--- src/rtl/cpu_types_pkg.sv ---
// Shared types for the pipeline hazard logic.
//   hz_cause_t  : reason the ID stage is held or squashed (3 bits)
//   mdu_state_t : occupancy state of the multi-cycle multiply/divide unit
package cpu_types_pkg;

    typedef enum logic [2:0] {
        HZ_NONE  = 3'd0,
        HZ_RAW   = 3'd1,
        HZ_WAW   = 3'd2,
        HZ_MDU   = 3'd3,
        HZ_MEM   = 3'd4,
        HZ_FLUSH = 3'd5
    } hz_cause_t;

    typedef enum logic {
        MDU_IDLE = 1'b0,
        MDU_BUSY = 1'b1
    } mdu_state_t;

endpackage

--- src/rtl/hu_scoreboard.sv ---
// Per-register latency counter bank for the hazard unit.
//   CLK, RST  : clock, async active-high reset (clears every counter)
//   dec_en    : decrement every nonzero counter by one this cycle
//   set_en    : load counter set_idx with set_val (wins over the decrement)
//   set_idx   : register index to load; index 0 is never loaded
//   set_val   : value to load
//   rd_idx    : register index whose count is presented on rd_cnt
//   rd_cnt    : current count of register rd_idx
//   busy_vec  : bit r set while counter r is nonzero
module hu_scoreboard #(
    parameter int unsigned NREGS = 32,
    parameter int unsigned REG_W = 5,
    parameter int unsigned LAT_W = 3
) (
    input  logic             CLK,
    input  logic             RST,
    input  logic             dec_en,
    input  logic             set_en,
    input  logic [REG_W-1:0] set_idx,
    input  logic [LAT_W-1:0] set_val,
    input  logic [REG_W-1:0] rd_idx,
    output logic [LAT_W-1:0] rd_cnt,
    output logic [NREGS-1:0] busy_vec
);

    logic [LAT_W-1:0] cnt [NREGS];

    // cnt[0] is only ever cleared, so register 0 can never look pending.
    always_ff @(posedge CLK or posedge RST) begin
        if (RST) begin
            for (int unsigned r = 0; r < NREGS; r++) begin
                cnt[r] <= '0;
            end
        end else begin
            for (int unsigned r = 1; r < NREGS; r++) begin
                if (set_en && set_idx == REG_W'(r)) begin
                    cnt[r] <= set_val;
                end else if (dec_en && cnt[r] != '0) begin
                    cnt[r] <= cnt[r] - LAT_W'(1);
                end
            end
        end
    end

    always_comb begin
        busy_vec = '0;
        for (int unsigned r = 0; r < NREGS; r++) begin
            busy_vec[r] = (cnt[r] != '0);
        end
    end

    assign rd_cnt = cnt[rd_idx];

endmodule

--- src/rtl/scoreboard_hazard_unit.sv ---
// Hazard unit for the 5-stage pipeline, sitting beside decode.
// Tracks per-register result latency, multi-cycle MDU occupancy, memory-wait
// freezes and mispredict flushes (deferred while frozen), and drives the
// PC / IF-ID stall and IF-ID / ID-EX flush controls.
//   CLK, RST                  : clock, async active-high reset
//   id_valid                  : valid instruction in ID
//   id_rs, id_rt              : source registers
//   id_rs_used, id_rt_used    : source actually read
//   id_dest, id_wen           : destination register and its write enable
//   id_lat                    : cycles until forwardable (0 or >MAX_LAT -> MAX_LAT)
//   id_mdu                    : instruction uses the multi-cycle MDU
//   mdu_done                  : MDU result ready (1-cycle pulse)
//   ex_mispredict             : branch in EX resolved mispredicted
//   imem_wait, dmem_wait      : memory not ready (freeze the pipeline)
//   stall_PC, stall_IFID      : hold PC / IF-ID latch
//   flush_IFID, flush_IDEX    : zero IF-ID latch / bubble into ID-EX
//   issue                     : ID instruction advances this cycle
//   busy_vec                  : per-register pending result
//   stall_cause               : highest-priority active cause (hz_cause_t)
module scoreboard_hazard_unit
    import cpu_types_pkg::*;
#(
    parameter int unsigned NREGS   = 32,
    parameter int unsigned REG_W   = 5,
    parameter int unsigned MAX_LAT = 4,
    parameter int unsigned LAT_W   = 3
) (
    input  logic             CLK,
    input  logic             RST,
    input  logic             id_valid,
    input  logic [REG_W-1:0] id_rs,
    input  logic [REG_W-1:0] id_rt,
    input  logic             id_rs_used,
    input  logic             id_rt_used,
    input  logic [REG_W-1:0] id_dest,
    input  logic             id_wen,
    input  logic [LAT_W-1:0] id_lat,
    input  logic             id_mdu,
    input  logic             mdu_done,
    input  logic             ex_mispredict,
    input  logic             imem_wait,
    input  logic             dmem_wait,
    output logic             stall_PC,
    output logic             stall_IFID,
    output logic             flush_IFID,
    output logic             flush_IDEX,
    output logic             issue,
    output logic [NREGS-1:0] busy_vec,
    output logic [2:0]       stall_cause
);

    mdu_state_t       mdu_state, mdu_state_next;
    logic [REG_W-1:0] mdu_dest, mdu_dest_next;
    logic             pend_flush;

    logic             freeze;
    logic             flush_now;
    logic [LAT_W-1:0] lat_eff;
    logic [LAT_W-1:0] sb_set_val;
    logic             sb_set_en;
    logic [LAT_W-1:0] sb_rd_cnt;
    logic [NREGS-1:0] sb_busy;
    logic [NREGS-1:0] mdu_bits;
    logic [NREGS-1:0] busy_int;
    logic             raw_hz, waw_hz, mdu_hz, any_hz;
    logic             issue_int;
    hz_cause_t        cause;

    assign freeze    = imem_wait | dmem_wait;
    assign flush_now = (ex_mispredict | pend_flush) & ~freeze;

    always_comb begin
        if (id_lat == '0 || id_lat > LAT_W'(MAX_LAT)) begin
            lat_eff = LAT_W'(MAX_LAT);
        end else begin
            lat_eff = id_lat;
        end
    end

    // The counter holds the number of *further* cycles until forwardable, so a
    // latency-1 op loads 0 and its consumer in the next cycle does not stall.
    assign sb_set_val = lat_eff - LAT_W'(1);
    assign sb_set_en  = issue_int & id_wen & (id_dest != '0) & ~id_mdu;

    hu_scoreboard #(
        .NREGS (NREGS),
        .REG_W (REG_W),
        .LAT_W (LAT_W)
    ) u_sb (
        .CLK      (CLK),
        .RST      (RST),
        .dec_en   (~freeze),
        .set_en   (sb_set_en),
        .set_idx  (id_dest),
        .set_val  (sb_set_val),
        .rd_idx   (id_dest),
        .rd_cnt   (sb_rd_cnt),
        .busy_vec (sb_busy)
    );

    always_comb begin
        mdu_bits = '0;
        if (mdu_state == MDU_BUSY && mdu_dest != '0) begin
            mdu_bits[mdu_dest] = 1'b1;
        end
    end

    assign busy_int = sb_busy | mdu_bits;

    // Hazard detection only matters for a valid ID instruction.
    assign raw_hz = id_valid &
                    ((id_rs_used & (id_rs != '0) & busy_int[id_rs]) |
                     (id_rt_used & (id_rt != '0) & busy_int[id_rt]));
    // WAW: an older write to the same register would land after this one.
    assign waw_hz = id_valid & id_wen & (id_dest != '0) &
                    ((sb_rd_cnt >= lat_eff) ||
                     (mdu_state == MDU_BUSY && id_dest == mdu_dest));
    assign mdu_hz = id_valid & id_mdu & (mdu_state == MDU_BUSY) & ~mdu_done;
    assign any_hz = raw_hz | waw_hz | mdu_hz;

    // State register: MDU FSM, its destination and the deferred flush.
    always_ff @(posedge CLK or posedge RST) begin
        if (RST) begin
            mdu_state  <= MDU_IDLE;
            mdu_dest   <= '0;
            pend_flush <= 1'b0;
        end else begin
            mdu_state <= mdu_state_next;
            mdu_dest  <= mdu_dest_next;
            if (freeze) begin
                if (ex_mispredict) begin
                    pend_flush <= 1'b1;
                end
            end else begin
                pend_flush <= 1'b0;
            end
        end
    end

    // Next state: mdu_done is honoured regardless of freeze; a new MDU issue in
    // the done cycle keeps the unit busy with the new destination.
    always_comb begin
        mdu_state_next = mdu_state;
        mdu_dest_next  = mdu_dest;
        case (mdu_state)
            MDU_IDLE: begin
                if (issue_int && id_mdu) begin
                    mdu_state_next = MDU_BUSY;
                    mdu_dest_next  = id_wen ? id_dest : '0;
                end
            end
            MDU_BUSY: begin
                if (issue_int && id_mdu) begin
                    mdu_dest_next = id_wen ? id_dest : '0;
                end else if (mdu_done) begin
                    mdu_state_next = MDU_IDLE;
                end
            end
            default: mdu_state_next = MDU_IDLE;
        endcase
    end

    // Outputs, priority MEM > FLUSH > MDU > WAW > RAW.
    always_comb begin
        stall_PC   = 1'b0;
        stall_IFID = 1'b0;
        flush_IFID = 1'b0;
        flush_IDEX = 1'b0;
        issue_int  = 1'b0;
        cause      = HZ_NONE;
        if (RST) begin
            cause = HZ_NONE;
        end else if (freeze) begin
            stall_PC   = 1'b1;
            stall_IFID = 1'b1;
            cause      = HZ_MEM;
        end else if (flush_now) begin
            flush_IFID = 1'b1;
            flush_IDEX = 1'b1;
            cause      = HZ_FLUSH;
        end else if (any_hz) begin
            stall_PC   = 1'b1;
            stall_IFID = 1'b1;
            flush_IDEX = 1'b1;
            if (mdu_hz) begin
                cause = HZ_MDU;
            end else if (waw_hz) begin
                cause = HZ_WAW;
            end else begin
                cause = HZ_RAW;
            end
        end else begin
            issue_int = id_valid;
        end
    end

    assign issue       = issue_int;
    assign stall_cause = cause;
    assign busy_vec    = RST ? '0 : busy_int;

endmodule

--- config.mk ---
export PLATFORM = asap7
export DESIGN_NAME = scoreboard_hazard_unit
export DESIGN_NICKNAME = d
export VERILOG_FILES = /design/src/rtl/cpu_types_pkg.sv /design/src/rtl/hu_scoreboard.sv /design/src/rtl/scoreboard_hazard_unit.sv
export SDC_FILE = /design/constraint.sdc
export NUM_CORES = 1
export LEC_CHECK = 0
export BUFFER_PORTS_ARGS = -buffer_cell BUFx2_ASAP7_75t_R
export CAP_MARGIN = 30
export CORE_MARGIN = 1
export CORE_UTILIZATION = 55
export CORNER = TC
export CTS_BUF_LIST = BUFx16f_ASAP7_75t_R
export DETAILED_ROUTE_END_ITERATION = 16
export HOLD_SLACK_MARGIN = 3.0
export PLACE_DENSITY = 0.78
export SLEW_MARGIN = 20
export SYNTH_ARGS = -nofsm -noshare
export SYNTH_HDL_FRONTEND = slang
export SYNTH_SLANG_ARGS = --single-unit
--- constraint.sdc ---
# times in ps, capacitances in fF
create_clock -name CLK -period 400 [get_ports CLK]
set_input_delay 40 -clock CLK [delete_from_list [all_inputs] [get_ports CLK]]
set_output_delay 40 -clock CLK [all_outputs]
set_load 2 [all_outputs]
# Yosys cells after proc, flatten, opt, wreduce, memory -nomap -nowiden
# Cells that the tools add are included.
totals:
  register_bits: 100
  inputBits: 29
  output_inout_bits: 40
  wordCells: 369
op_classes:
  addsub: 32
  n_lt_le_gt_ge: 7
  n_eq_ne: 33
  mux: 102
  bitwise: 26
  n_reduce_logical: 135
op_table:
  columns: ["cell", "count"]
  rows:
  - ["$mux W3", 68]
  - ["$sub A3 B1 Y3 const B", 32]
  - ["$reduce_bool A3 Y1", 31]
  - ["$eq A5 B5 Y1 const B", 16]
  - ["$logic_and A1 B1 Y1", 66]
  - ["$mux W32", 2]
  - ["$reduce_bool A2 Y1", 31]
  - ["$eq A5 B4 Y1 const B", 8]
  - ["$or A32 B32 Y32", 1]
  - ["$mux W1", 22]
  - ["$eq A5 B3 Y1 const B", 4]
  - ["$reduce_bool A5 Y1", 4]
  - ["$lt A5 B6 Y1 const B", 3]
  - ["$and A1 B1 Y1", 15]
  - ["$bmux W3 S5", 1]
  - ["$bmux W1 S5", 2]
  - ["$eq A5 B2 Y1 const B", 2]
  - ["$mux W5", 2]
  - ["$ge A6 B6 Y1 const B", 1]
  - ["$mux W2", 3]
  - ["$not A5 Y6", 1]
  - ["$demux W1 S5", 1]
  - ["$eq A5 B1 Y1 const B", 1]
  - ["$eq A5 B5 Y1", 1]
  - ["9 further kinds", 17]

# Depth between registers and ports, before layout
# Gate-level depths: netlist (run 1).
logic_depth:
  word_depth: 22
  mapped_depth: 13

# Modules after synthesis
# Synthesis (run 1) repeated with hierarchy kept, for this count alone.
unflattened:
  cells_unflattened: 1076
  hier_area_um2: 131.235
modules_own_cells:
  columns: ["mod", "instances", "cells_per_inst", "area_each_um2", "seq_area_each_um2"]
  rows:
  - ["hu_scoreboard", 1, 781, 98.969, 35.254]
  - ["scoreboard_hazard_unit", 1, 295, 32.266, 2.654]

# Worst setup path before layout (run 1)
# OpenSTA, ideal clock, no wires.
synth_timing:
  kind: "flip-flop to output port"
  from: "register mdu_dest[3]"
  to: "output port stall_PC"
  arrival_ps: 423.2
  required_time_ps: 360.0
  slack_ps: -63.2
  path_stages_with_launch: 14
  n_path_buf: 4
  path_cell_list: "DFFASRHQNx1 -> BUFx6f -> INVx3 -> OR3x1 -> OAI21x1 -> OA211x2 -> OA211x2 -> OR4x1 -> AO22x2 -> BUFx6f -> BUFx2 -> OA21x2 -> OA21x2 -> BUFx2"
synth_via:
  elab_chain_len: 17
  elab_cells_between_ends: 27
  cone_classes: "order compare: 2; eq/ne: 1; mux: 11; bitwise: 8; reduce/logical: 5"
synth_lines:
  columns: ["item", "line", "text"]
  rows:
  - ["from (decl)", "scoreboard_hazard_unit.sv:53", "logic [REG_W-1:0] mdu_dest, mdu_dest_next;"]
  - ["from (signal assigned)", "scoreboard_hazard_unit.sv:129", "mdu_dest <= mdu_dest_next;"]
  - ["$lt A5 B6 Y1 (implied by the code) or $ge A5 B1 Y1 (tied branches)", "scoreboard_hazard_unit.sv:104", "mdu_bits[mdu_dest] = 1'b1;"]
  - ["$logic_and A1 B1 Y1 (implied by the code)", "scoreboard_hazard_unit.sv:104", null]
  - ["$mux W1 (implied by the code)", "scoreboard_hazard_unit.sv:104", null]
  - ["$demux W1 S5", "scoreboard_hazard_unit.sv:104", null]
  - ["$mux W32", "scoreboard_hazard_unit.sv:103", "if (mdu_state == MDU_BUSY && mdu_dest != '0) begin"]
  - ["$or A32 B32 Y32", "scoreboard_hazard_unit.sv:108", "assign busy_int = sb_busy | mdu_bits;"]
  - ["$bmux W1 S5 (on tied branches)", "scoreboard_hazard_unit.sv:112, scoreboard_hazard_unit.sv:113", null]
  - ["$mux W1 (on tied branches)", "scoreboard_hazard_unit.sv:112, scoreboard_hazard_unit.sv:113", null]
  - ["$and A1 B1 Y1 (on tied branches)", "scoreboard_hazard_unit.sv:112, scoreboard_hazard_unit.sv:113", null]
  - ["$or A1 B1 Y1", "scoreboard_hazard_unit.sv:112", "((id_rs_used & (id_rs != '0) & busy_int[id_rs]) |"]
  - ["$and A1 B1 Y1", "scoreboard_hazard_unit.sv:111", "assign raw_hz = id_valid &"]
  - ["$or A1 B1 Y1 * (2 in series)", "scoreboard_hazard_unit.sv:119", "assign any_hz = raw_hz | waw_hz | mdu_hz;"]
  - ["$mux W1 * (4 in series)", null, null]
  - ["to (decl)", "scoreboard_hazard_unit.sv:43", "output logic stall_PC,"]
# Every way passes the cells marked *; elsewhere a longest branch is shown, timed or not. The select of a mux whose other input is x is not followed.

# Final worst setup path (run 1)
layout_timing:
  from: "register mdu_dest[4]"
  to: "output port issue"
layout_via:
  elab_chain_len: 17
  elab_cells_between_ends: 27
  cone_classes: "order compare: 2; eq/ne: 1; mux: 11; bitwise: 8; reduce/logical: 5"
layout_lines:
  columns: ["item", "line", "text"]
  rows:
  - ["$lt A5 B6 Y1 (implied by the code) or $ge A5 B1 Y1 (tied branches)", "scoreboard_hazard_unit.sv:104", null]
  - ["$logic_and A1 B1 Y1 (implied by the code)", "scoreboard_hazard_unit.sv:104", null]
  - ["$mux W1 (implied by the code)", "scoreboard_hazard_unit.sv:104", null]
  - ["$demux W1 S5", "scoreboard_hazard_unit.sv:104", null]
  - ["$mux W32", "scoreboard_hazard_unit.sv:103", null]
  - ["$or A32 B32 Y32", "scoreboard_hazard_unit.sv:108", null]
  - ["$bmux W1 S5 (on tied branches)", "scoreboard_hazard_unit.sv:112, scoreboard_hazard_unit.sv:113", null]
  - ["$mux W1 (on tied branches)", "scoreboard_hazard_unit.sv:112, scoreboard_hazard_unit.sv:113", null]
  - ["$and A1 B1 Y1 (on tied branches)", "scoreboard_hazard_unit.sv:112, scoreboard_hazard_unit.sv:113", null]
  - ["$or A1 B1 Y1", "scoreboard_hazard_unit.sv:112", null]
  - ["$and A1 B1 Y1", "scoreboard_hazard_unit.sv:111", null]
  - ["$or A1 B1 Y1 * (2 in series)", "scoreboard_hazard_unit.sv:119", null]
  - ["$mux W1 *", "scoreboard_hazard_unit.sv:181", "end else if (any_hz) begin"]
  - ["$mux W1 *", "scoreboard_hazard_unit.sv:177", "end else if (flush_now) begin"]
  - ["$mux W1 *", "scoreboard_hazard_unit.sv:173", "end else if (freeze) begin"]
  - ["$mux W1 *", "scoreboard_hazard_unit.sv:171", "if (RST) begin"]
  - ["to (decl)", "scoreboard_hazard_unit.sv:47", "output logic issue,"]
# Marked as above.

==> results.cfg, run 1 <==
[sta]
timing.slew.headroom_pct = 14.9
achievable-frequency_ghz = 2.11
finalMaxSlewViolations = 0
worst_pin_slew_ps = 272
worst_slack_ps = -74.9
finClkSkew_ps = 5.28
post-route-period-util_pct = 119
report.final.setup_viol = 73
rsz_0062_raised_after_global_routing = true
clock_period_minus_worst_slack_ps = 475
hold_slack_final_ps = 22.1
final_hold_viol_count = 0

[yosys]
ys_async_sr_fraction_pct = 100
post_synthesis_share_of_cell_area_spent_on_and_or_nand_and_nor_gates_pct = 32.4
synth_cell_type_count = 44
post_synth.cell_area_avg_um2 = 0.122
synth-warning-count = 1
synth_cells = 1074
synth-adder-area-share_pct = 0
synth-seq-cells = 100
synth-compound-area-share_pct = 28.1
synth_xor_xnor_area_share_pct = 1.59
primary_ff_master_synth = DFFASRHQNx1_ASAP7_75t_R
synth.yosys.seq_area_share_pct = 28.9
synth_area_um2 = 131
synth_comb_area_leader = simple AND/OR/NAND/NOR gates

[power_and_ir_drop]
pwr-share-comb_pct = 47.6
power.share.switching_pct = 38.2
p_int_w = 0.000614
power_switching_w = 0.000379
pwr_density_cell_nw_per_um2 = 5970
vdd_ir_drop_max_mv = 3.72
pwr-share-clk_pct = 28.6
power_frac_seq_pct = 23.8
p_total_w = 0.000993
total_leakage_power_nw = 159

[global_routing]
fraction_of_m2_tracks_used_by_global_routing_pct = 33.3
via_count_of_the_first_global_routing_pass = 10500
grt_util_m4_pct = 5.30
global_route.usage.m3_pct = 31.8
track_usage_pct = 15.1
wire_length_of_the_first_global_routing_pass_um = 5720
global_route.overflow_total = 0
grt_start_max_net_pins = 117
globalRoute.busiestLayer = M2

[cts]
tritoncts = done
cts_buffers = 9
clock_path_buffers = 2
cts.clk_slew.worst_paths_ps = 13
cts.sinks = 100
h-tree-depth = 3
cts_root_buffer = BUFx16f_ASAP7_75t_R
cts_hold_buf = 0
insertion_delay_ps = 51

[layout]
final_cell_area_um2 = 166
antenna_cells = 0
syn2layout_area_growth_pct = 26.9
final_cell_count_no_fill = 1500
finalNetCount = 1413
nFillCells = 1149
post_route_cells_drive_above_1_share_pct = 39.8

[routing]
detailedRoute.firstPassIterationCount = 4
detailedRoute.firstIterationViolations = 328
routed_via_density = 8.11
post-route-drc-count = 0
drt.antenna.violating_nets = 0
wl_um = 3870
drt-wirelength-per-cell_um = 2.58
via_count = 12200

[worst_setup_path]
worst_ep_required_time_ps = 360
timing.critical_path.cells = BUFx3 -> OR4x2 -> OA31x2 -> NAND2x1 -> OA211x2 -> OA211x2 -> OR4x1 -> AOI22x1 -> BUFx3 -> AND3x1 -> BUFx3
worst_setup_path_start_kind = flop
slowest_delay_ps = 67
worst-setup-path-type = flop to primary output
worstRegToRegCells = 14
crit_path_frequent_cell = BUFx3_ASAP7_75t_R
critPathMaxFanout = 4
timing.critical_path.to_type = primary output
timing.critical_path.arrival_ps = 435
timing.critical_path.slowest_stage_cell = DFFASRHQNx1_ASAP7_75t_R

[placement]
placed_cell_area_um2 = 154
port_buffers = 67
place_hpwl_um = 2780
post-place-cells = 1448
finalWeightedCongestion = 0.641
placement.setup.worst_slack_ps = -37.6

[die]
floorplan.die.width_um = 17.4
row_count = 56
floorplan.core_area_um2 = 233
pin_count = 69
floorplan.initialDensity_pct = 56.4
die-height_um = 17.4
die_area_um2 = 304

[status]
failed_checks = setup timing
run_status = complete, but fails checks

[run]
max_cap_viol_count = 0

[worst_hold_path]
worst_hold_path_type = primary input to asynchronous set/reset pin
-- critical path: cells and delay by family, from the launching register on --
family	cells	cell delay, ps
AO/OA/AOI/OAI	4	129
AND/OR/NAND/NOR	4	109
flip-flops	1	67
buffers and inverters	3	77
-- routing by layer --
metal / share of wire (%) / routed length, um / up-vias
M3: 50 / 1950 / 1210
M7: 0 / 0 / -
M4: 18 / 682 / 99
M6: 0.078 / 3 / 0
M1: - / - / 4384
M5: 2.2 / 84 / 2
M2: 30 / 1150 / 6469
-- cell families (layout without fill, tap and decap cells) --
kind of cell,count (synthesis),after routing
AND/OR/NAND/NOR,445,445
AO/OA/AOI/OAI,324,324
buffers and inverters,190,405
flip-flops,100,100
XOR/XNOR,13,13
other,2,101
-- sequential cells by signal, summed over array words and instances (netlist names) --
name and count:
mdu_dest 5, mdu_state 1, pend_flush 1, u_sb.cnt 93
-- Yosys cell counts, types with 7 or more instances --
library cell / count / area, um^2
AND2x2_ASAP7_75t_R: 53 / 4.64
OA211x2_ASAP7_75t_R: 51 / 5.95
AO21x1_ASAP7_75t_R: 72 / 6.30
AOI22x1_ASAP7_75t_R: 7 / 1.02
XNOR2x2_ASAP7_75t_R: 7 / 1.12
BUFx3_ASAP7_75t_R: 11 / 0.962
AO221x1_ASAP7_75t_R: 18 / 2.62
NOR3x1_ASAP7_75t_R: 15 / 2.41
INVx1_ASAP7_75t_R: 106 / 4.64
BUFx2_ASAP7_75t_R: 60 / 4.37
AND3x1_ASAP7_75t_R: 57 / 4.99
NAND2x1_ASAP7_75t_R: 90 / 7.87
BUFx6f_ASAP7_75t_R: 9 / 1.31
OR3x1_ASAP7_75t_R: 23 / 2.01
AND4x1_ASAP7_75t_R: 48 / 4.90
OAI21x1_ASAP7_75t_R: 43 / 5.02
OA21x2_ASAP7_75t_R: 86 / 8.78
DFFASRHQNx1_ASAP7_75t_R: 100 / 37.9
OR4x1_ASAP7_75t_R: 74 / 7.55
OR2x2_ASAP7_75t_R: 17 / 1.49
AOI21x1_ASAP7_75t_R: 16 / 1.87
NOR2x1_ASAP7_75t_R: 49 / 4.29
-- cell type report --
class / instances / area [um^2] / area share (%)
clock inverters: 6 / 0.700 / 0.420
repair buffers: 282 / 29.0 / 17.4
clock buffers: 9 / 2.89 / 1.73
well taps: 112 / 3.27 / 1.96
multi-input cells: 782 / 83.5 / 50.1
tie cells: 101 / 4.42 / 2.65
inverters: 108 / 4.83 / 2.90
flip-flops and latches: 100 / 37.9 / 22.8
-- power groups by stage --
stage                     combinational (W)  sequential (W)  clock (W)
after global routing               0.000486        0.000237   0.000294
after global placement             0.000408        0.000239          0
after floorplan                    0.000286        0.000244          0
final                              0.000472        0.000236   0.000284
after detailed placement           0.000411        0.000240          0
after CTS                          0.000460        0.000236   0.000286
-- cells in the final DEF (no fill, tap or decap), types with 22 or more instances in the layout --
cell,instances
OAI21x1_ASAP7_75t_R,43
NOR2x1_ASAP7_75t_R,48
OA21x2_ASAP7_75t_R,86
AND2x2_ASAP7_75t_R,52
OR4x1_ASAP7_75t_R,74
OR3x1_ASAP7_75t_R,22
NAND2x1_ASAP7_75t_R,90
AO21x1_ASAP7_75t_R,72
INVx1_ASAP7_75t_R,105
BUFx2_ASAP7_75t_R,60
OA211x2_ASAP7_75t_R,51
DFFASRHQNx1_ASAP7_75t_R,100
AND4x1_ASAP7_75t_R,48
AND3x1_ASAP7_75t_R,56
BUFx3_ASAP7_75t_R,173
TIEHIx1_ASAP7_75t_R,100
BUFx6f_ASAP7_75t_R,31
-- through the flow --
step / utilization (%) / setup TNS [ps]
global route: 71.5 / -4777
finish: 71.5 / -4347
global placement: 66.2 / -1842
CTS: 70.8 / -3755
floorplan: - / -521
detailed placement: 66.2 / -2047
-- path summary, 6_finish.rpt --
kind,start,endpoint,slack (ps)
max in group asynchronous,RST,u_sb.cnt[43],266
min reg2reg,u_sb.cnt[35],u_sb.cnt[35],59
min,RST,u_sb.cnt[74],22
max,mdu_dest[4],issue,-75
min in group CLK,mdu_done,mdu_state,30
max reg2reg,mdu_dest[4],u_sb.cnt[24],-70
-- timing repair --
item                                    in CTS  in global routing
pin swaps                                   24                 10
endpoints found under the setup margin      73                 73
setup buffers                               20                  0
gates cloned                                15                  0
gates resized for setup                     74                  8
Note: power is estimated with default switching activity, not from simulation.
==> inputs of run 2 (changes only) <==
--- a/config.mk
+++ b/config.mk
@@ -5,7 +5,7 @@
 export SDC_FILE = /design/constraint.sdc
 export NUM_CORES = 1
 export LEC_CHECK = 0
-export BUFFER_PORTS_ARGS = -buffer_cell BUFx2_ASAP7_75t_R
+export BUFFER_PORTS_ARGS = -buffer_cell BUFx4_ASAP7_75t_R
 export CAP_MARGIN = 30
 export CORE_MARGIN = 1
 export CORE_UTILIZATION = 55
@@ -14,7 +14,6 @@
 export DETAILED_ROUTE_END_ITERATION = 16
 export HOLD_SLACK_MARGIN = 3.0
 export PLACE_DENSITY = 0.78
-export SLEW_MARGIN = 20
 export SYNTH_ARGS = -nofsm -noshare
 export SYNTH_HDL_FRONTEND = slang
 export SYNTH_SLANG_ARGS = --single-unit
==> constraint.sdc (replaced) <==
# times in ps, capacitances in fF
create_clock -name CLK -period 400 [get_ports CLK]
set_input_delay 40 -clock CLK [delete_from_list [all_inputs] [get_ports CLK]]
set_output_delay 40 -clock CLK [all_outputs]
set_load 0.5 [all_outputs]
==> run 2 against run 1 <==
  * Highest routed layer unchanged
  * Via count rose by 0.70%
  * Fmax fell by 0.15%
  * Worst setup slack got worse by 0.73 ps
  * Register-to-register slack improved by 2 ps
  * Clock skew rose by 2.4 ps
  * Sequential cell count did not move
  * Critical endpoint is now stall_IFID
  * The run still ends with setup timing unresolved
==> results.cfg, run 2 (synthesized netlist as in run 1, its figures left out) <==
[sta]
rsz_0062_raised_after_global_routing = true
post-route-period-util_pct = 119
worst_slack_ps = -75.7
report.final.setup_viol = 73
timing.slew.headroom_pct = 18.0
finClkSkew_ps = 7.70
final_hold_viol_count = 0
achievable-frequency_ghz = 2.10
worst_pin_slew_ps = 262
finalMaxSlewViolations = 0
final.setup.tns_ps = -4420
clock_period_minus_worst_slack_ps = 476

[die]
floorplan.core_area_um2 = 233
row_count = 56
floorplan.initialDensity_pct = 56.4
die_area_um2 = 304
floorplan.die.width_um = 17.4
die-height_um = 17.4
pin_count = 69

[global_routing]
via_count_of_the_first_global_routing_pass = 10500
grt_start_max_net_pins = 117
track_usage_pct = 14.9
global_route.overflow_total = 0
wire_length_of_the_first_global_routing_pass_um = 5710

[routing]
drt.antenna.violating_nets = 0
detailedRoute.firstPassIterationCount = 4
detailedRoute.firstIterationViolations = 307
via_count = 12200
drt-wirelength-per-cell_um = 2.56
post-route-drc-count = 0
wl_um = 3830
routed_via_density = 8.17

[worst_setup_path]
critPathMaxFanout = 4
worst-setup-path-type = flop to primary output
worst_ep_required_time_ps = 360
timing.critical_path.slowest_stage_cell = DFFASRHQNx1_ASAP7_75t_R
slowest_delay_ps = 65
timing.critical_path.to_type = primary output
worst_setup_path_start_kind = flop
timing.critical_path.cells = BUFx3 -> NAND2x2 -> BUFx6f -> OA21x2 -> NAND2x1 -> OA211x2 -> OA211x2 -> OR4x1 -> AO22x2 -> OA21x2 -> OA21x2 -> BUFx6f
crit_path_frequent_cell = OA21x2_ASAP7_75t_R
timing.critical_path.arrival_ps = 436

[cts]
h-tree-depth = 3
insertion_delay_ps = 53
cts_buffers = 9
cts.sinks = 100
cts_hold_buf = 0
cts.clk_slew.worst_paths_ps = 13
tritoncts = done
clock_path_buffers = 2
cts_root_buffer = BUFx16f_ASAP7_75t_R

[layout]
multiInputGateArea_um2 = 82.7
max_flop_register = u_sb.cnt
finalNetCount = 1412
largest_register_ffs = 93
finalCoreUtilization_pct = 72.0
post_route_cells_drive_above_1_share_pct = 39.4
final_common_cell = BUFx3_ASAP7_75t_R
ff_latch_area_um2 = 37.9
antenna_cells = 0
syn2layout_area_growth_pct = 27.7
reg.largest.list = u_sb.cnt x93, mdu_dest x5
nFillCells = 1129
most-common-layout-cells = BUFx3_ASAP7_75t_R (159), INVx1_ASAP7_75t_R (104), DFFASRHQNx1_ASAP7_75t_R (100), TIEHIx1_ASAP7_75t_R (100), NAND2x1_ASAP7_75t_R (90)

[status]
run_status = complete, but fails checks
failed_checks = setup timing

[run]
max_cap_viol_count = 0

[power_and_ir_drop]
total_leakage_power_nw = 164
vdd_ir_drop_max_mv = 3.55
pwr_density_cell_nw_per_um2 = 5900

[placement]
finalWeightedCongestion = 0.613
port_buffers = 67
place_hpwl_um = 2830

[worst_hold_path]
worst_hold_path_type = primary input to flop
==> run 2: worst max-delay path: cells and delay by family (launching register included) <==
| kind | cells | cell delay [ps] |
|---|---|---|
| compound gates | 6 | 180 |
| buf+inv | 3 | 70 |
| simple gates | 3 | 68 |
| flops | 1 | 65 |
==> run 2: what timing repair did <==
item | CTS | global route
gates cloned | 10 | 2
gates resized for setup | 58 | 18
setup buffers | 20 | 2
pin swaps | 36 | 16
endpoints found under the setup margin | 73 | 73
==> run 2: final cells by class <==
| type | instances | area share [%] |
|---|---|---|
| multi-input cells | 782 | 49.4 |
| flip-flops and latches | 100 | 22.6 |
| repair buffers | 281 | 18.4 |
| inverters | 108 | 2.90 |
| tie cells | 101 | 2.64 |
| well taps | 112 | 1.95 |
| clock buffers | 9 | 1.72 |
| clock inverters | 6 | 0.418 |
==> run 2: routing by layer <==
| metal | share of wire [%] | wire length, um | GRT usage, % |
|---|---|---|---|
| M7 | 0 | 0 | 0 |
| M6 | 0.026 | 1 | 0 |
| M5 | 2.0 | 75 | 2.65 |
| M4 | 16 | 623 | 4.51 |
| M3 | 51 | 1950 | 31.8 |
| M2 | 31 | 1180 | 33.4 |
==> run 2: through the flow <==
stage	cells	total power, W	worst slack (ps)	hold WS (ps)	cell area, um^2
3_5_place_dp	1452	0.000652	-35.3	61.7	157
4_1_cts	1496	0.000975	-70.1	26.8	166
2_1_floorplan	1173	0.000524	-38.5	54.1	136
3_3_place_gp	1452	0.000649	-31.3	59.1	157
6_report	1499	0.000988	-75.7	30.6	167
5_1_grt	1499	0.00101	-84.7	28.3	167
==> run 2: final timing paths <==
path / start / cells past startpoint / endpoint / slack, ps
hold / removal: mdu_done / 3 / mdu_state / 31
max in group asynchronous: RST / 3 / u_sb.cnt[41] / 286
setup reg to reg: mdu_dest[3] / 15 / u_sb.cnt[55] / -67
setup / recovery: mdu_dest[3] / 12 / stall_IFID / -76
min in group asynchronous: RST / 3 / u_sb.cnt[74] / 34
hold reg to reg: u_sb.cnt[35] / 1 / u_sb.cnt[35] / 60
==> run 2: power breakdown <==
group / switching [W] / internal [W] / leakage, nW / total, W
sequential: 0.0000267 / 0.000214 / 14.4 / 0.000241
clock: 0.000126 / 0.000161 / 5.16 / 0.000287
combinational: 0.000219 / 0.000240 / 145 / 0.000460
total: 0.000372 / 0.000616 / 164 / 0.000988
==> inputs of run 3 (changes only) <==
--- a/config.mk
+++ b/config.mk
@@ -8,12 +8,11 @@
 export BUFFER_PORTS_ARGS = -buffer_cell BUFx4_ASAP7_75t_R
 export CAP_MARGIN = 30
 export CORE_MARGIN = 1
-export CORE_UTILIZATION = 55
+export CORE_UTILIZATION = 30
 export CORNER = TC
 export CTS_BUF_LIST = BUFx16f_ASAP7_75t_R
 export DETAILED_ROUTE_END_ITERATION = 16
 export HOLD_SLACK_MARGIN = 3.0
-export PLACE_DENSITY = 0.78
 export SYNTH_ARGS = -nofsm -noshare
 export SYNTH_HDL_FRONTEND = slang
 export SYNTH_SLANG_ARGS = --single-unit
==> run 3 against run 2 <==
  * The run still ends with setup timing unresolved
  * Register-to-register slack worse by 2 ps
  * Non-clock buffer count up 29
  * Final cell count up 4.8%
  * Fmax down 0.54%
  * Total power up 3.4%
  * Routed wire length up 8.5%
  * Hold slack worse by 1.5 ps
  * Utilization down 32 points
  * Clock power up 3%
  * Cell area up 2.7%
==> results.cfg, run 3 (synthesized netlist as in run 1, its figures left out) <==
[die]
floorplan.initialDensity_pct = 30.3
row_count = 77
pin_count = 69
floorplan.core_area_um2 = 433
die-height_um = 22.9
floorplan.die.width_um = 22.9
die_area_um2 = 525

[worst_setup_path]
timing.critical_path.arrival_ps = 438
worstSetupStartpoint = mdu_dest[3]
worst_ep_required_time_ps = 360
critPathMaxFanout = 7
worst-setup-path-type = flop to primary output
setup_slack_reg_to_reg_ps = -69
worst_reg2reg_endpoint = mdu_dest[2]
worstRegToRegCells = 14
worst_setup_path_start_kind = flop
critical_path.endpoint = stall_IFID
worst_r2r_startpoint = mdu_dest[3]
timing.critical_path.to_type = primary output

[layout]
nFillCells = 2140
reg.largest.list = u_sb.cnt x93, mdu_dest x5
antenna_cells = 0
largest_register_ffs = 93
post_route_cells_drive_above_1_share_pct = 41.2
multiInputGateArea_um2 = 83.2
syn2layout_area_growth_pct = 31.1
final_common_cell = BUFx3_ASAP7_75t_R
finalNetCount = 1441
max_flop_register = u_sb.cnt
most-common-layout-cells = BUFx3_ASAP7_75t_R (189), INVx1_ASAP7_75t_R (104), DFFASRHQNx1_ASAP7_75t_R (100), TIEHIx1_ASAP7_75t_R (100), NAND2x1_ASAP7_75t_R (90)
ff_latch_area_um2 = 37.9

[routing]
via_count = 12200
routed_via_density = 7.76
drt-wirelength-per-cell_um = 2.65
post-route-drc-count = 0
detailedRoute.firstPassIterationCount = 4
detailedRoute.firstIterationViolations = 406
drt.antenna.violating_nets = 0
wl_um = 4160

[global_routing]
wire_length_of_the_first_global_routing_pass_um = 6120
via_count_of_the_first_global_routing_pass = 10700
global_route.overflow_total = 0
grt_start_max_net_pins = 117
track_usage_pct = 9.34

[sta]
worst_pin_slew_ps = 284
clock_period_minus_worst_slack_ps = 478
finClkSkew_ps = 10.5
post-route-period-util_pct = 120
finalMaxSlewViolations = 0
timing.slew.headroom_pct = 11.4
report.final.setup_viol = 73
worst_slack_ps = -78.2
achievable-frequency_ghz = 2.09
final.setup.tns_ps = -4228
final_hold_viol_count = 0
rsz_0062_raised_after_global_routing = true

[worst_hold_path]
worst_hold_path_type = primary input to asynchronous set/reset pin

[placement]
finalWeightedCongestion = 0.665
place_hpwl_um = 3110
placement.setup.worst_slack_ps = -39.8
port_buffers = 67

[power_and_ir_drop]
total_leakage_power_nw = 170
vdd_ir_drop_max_mv = 2.15
pwr_density_cell_nw_per_um2 = 5940

[run]
max_cap_viol_count = 0

[cts]
cts_root_buffer = BUFx16f_ASAP7_75t_R
clock_path_buffers = 2
cts_buffers = 9
cts.sinks = 100
insertion_delay_ps = 56
h-tree-depth = 3
cts.clk_slew.worst_paths_ps = 16
tritoncts = done

[status]
failed_checks = setup timing
run_status = complete, but fails checks
-- run 3: metal layers --
layer | vias to the layer above | GRT usage (%) | routed length [um]
M7 | - | 0 | 0
M6 | 0 | 0 | 0
M5 | 0 | 1.89 | 96
M4 | 78 | 2.57 | 467
M3 | 846 | 18.5 | 2010
M2 | 6821 | 22.5 | 1590
M1 | 4442 | - | -
-- run 3: cell type report --
class	count	share of cell area, %
Clock buffer	9	1.68
Clock inverter	7	0.483
Inverter	108	2.82
Multi-Input combinational cell	782	48.4
Sequential cell	100	22.0
Tap cell	154	2.61
Tie cell	101	2.57
Timing Repair Buffer	310	19.4
-- run 3: power breakdown --
group          switching [W]  total [W]  internal (W)
Clock               0.000132   0.000295      0.000163
Sequential         0.0000227   0.000237      0.000214
Combinational       0.000233   0.000489      0.000255
-- run 3: worst min-delay path by stage --
stage	slack (ps)	cells after the start	to
global placement	63	1	u_sb.cnt[92]
detailed placement	62	1	u_sb.cnt[92]
CTS	28	3	mdu_state
finish	29	3	u_sb.cnt[5]
global route	27	3	mdu_state
floorplan	54	2	mdu_state
-- run 3: repair_timing --
| item | CTS | global route |
|---|---|---|
| gates cloned | 9 | 4 |
| pin swaps | 38 | 40 |
| setup buffers | 26 | 12 |
| hold buffers | 0 | 0 |
| setup endpoints to repair | 73 | 73 |
| gates resized for setup | 56 | 39 |
-- run 3: worst max-delay path, cell delays in order, from the launching register on --
cell	delay, ps
DFFASRHQNx1_ASAP7_75t_R	67
BUFx3_ASAP7_75t_R	27
NAND2x2_ASAP7_75t_R	21
BUFx3_ASAP7_75t_R	24
OR4x1_ASAP7_75t_R	21
AND4x1_ASAP7_75t_R	37
AOI21x1_ASAP7_75t_R	12
AO221x1_ASAP7_75t_R	28
OA211x2_ASAP7_75t_R	41
AO22x2_ASAP7_75t_R	31
OA21x2_ASAP7_75t_R	25
OA21x2_ASAP7_75t_R	28
BUFx6f_ASAP7_75t_R	19
-- run 3: metrics by stage --
step	area, um^2	hold WS (ps)	std cells	util [%]	power, W
floorplan	136	54.1	1173	-	0.000524
global placement	159	62.6	1511	36.8	0.000664
detailed placement	159	61.9	1511	36.8	0.000667
CTS	169	28.2	1562	39.0	0.00100
global route	172	27.0	1571	39.7	0.00105
finish	172	29.1	1571	39.7	0.00102
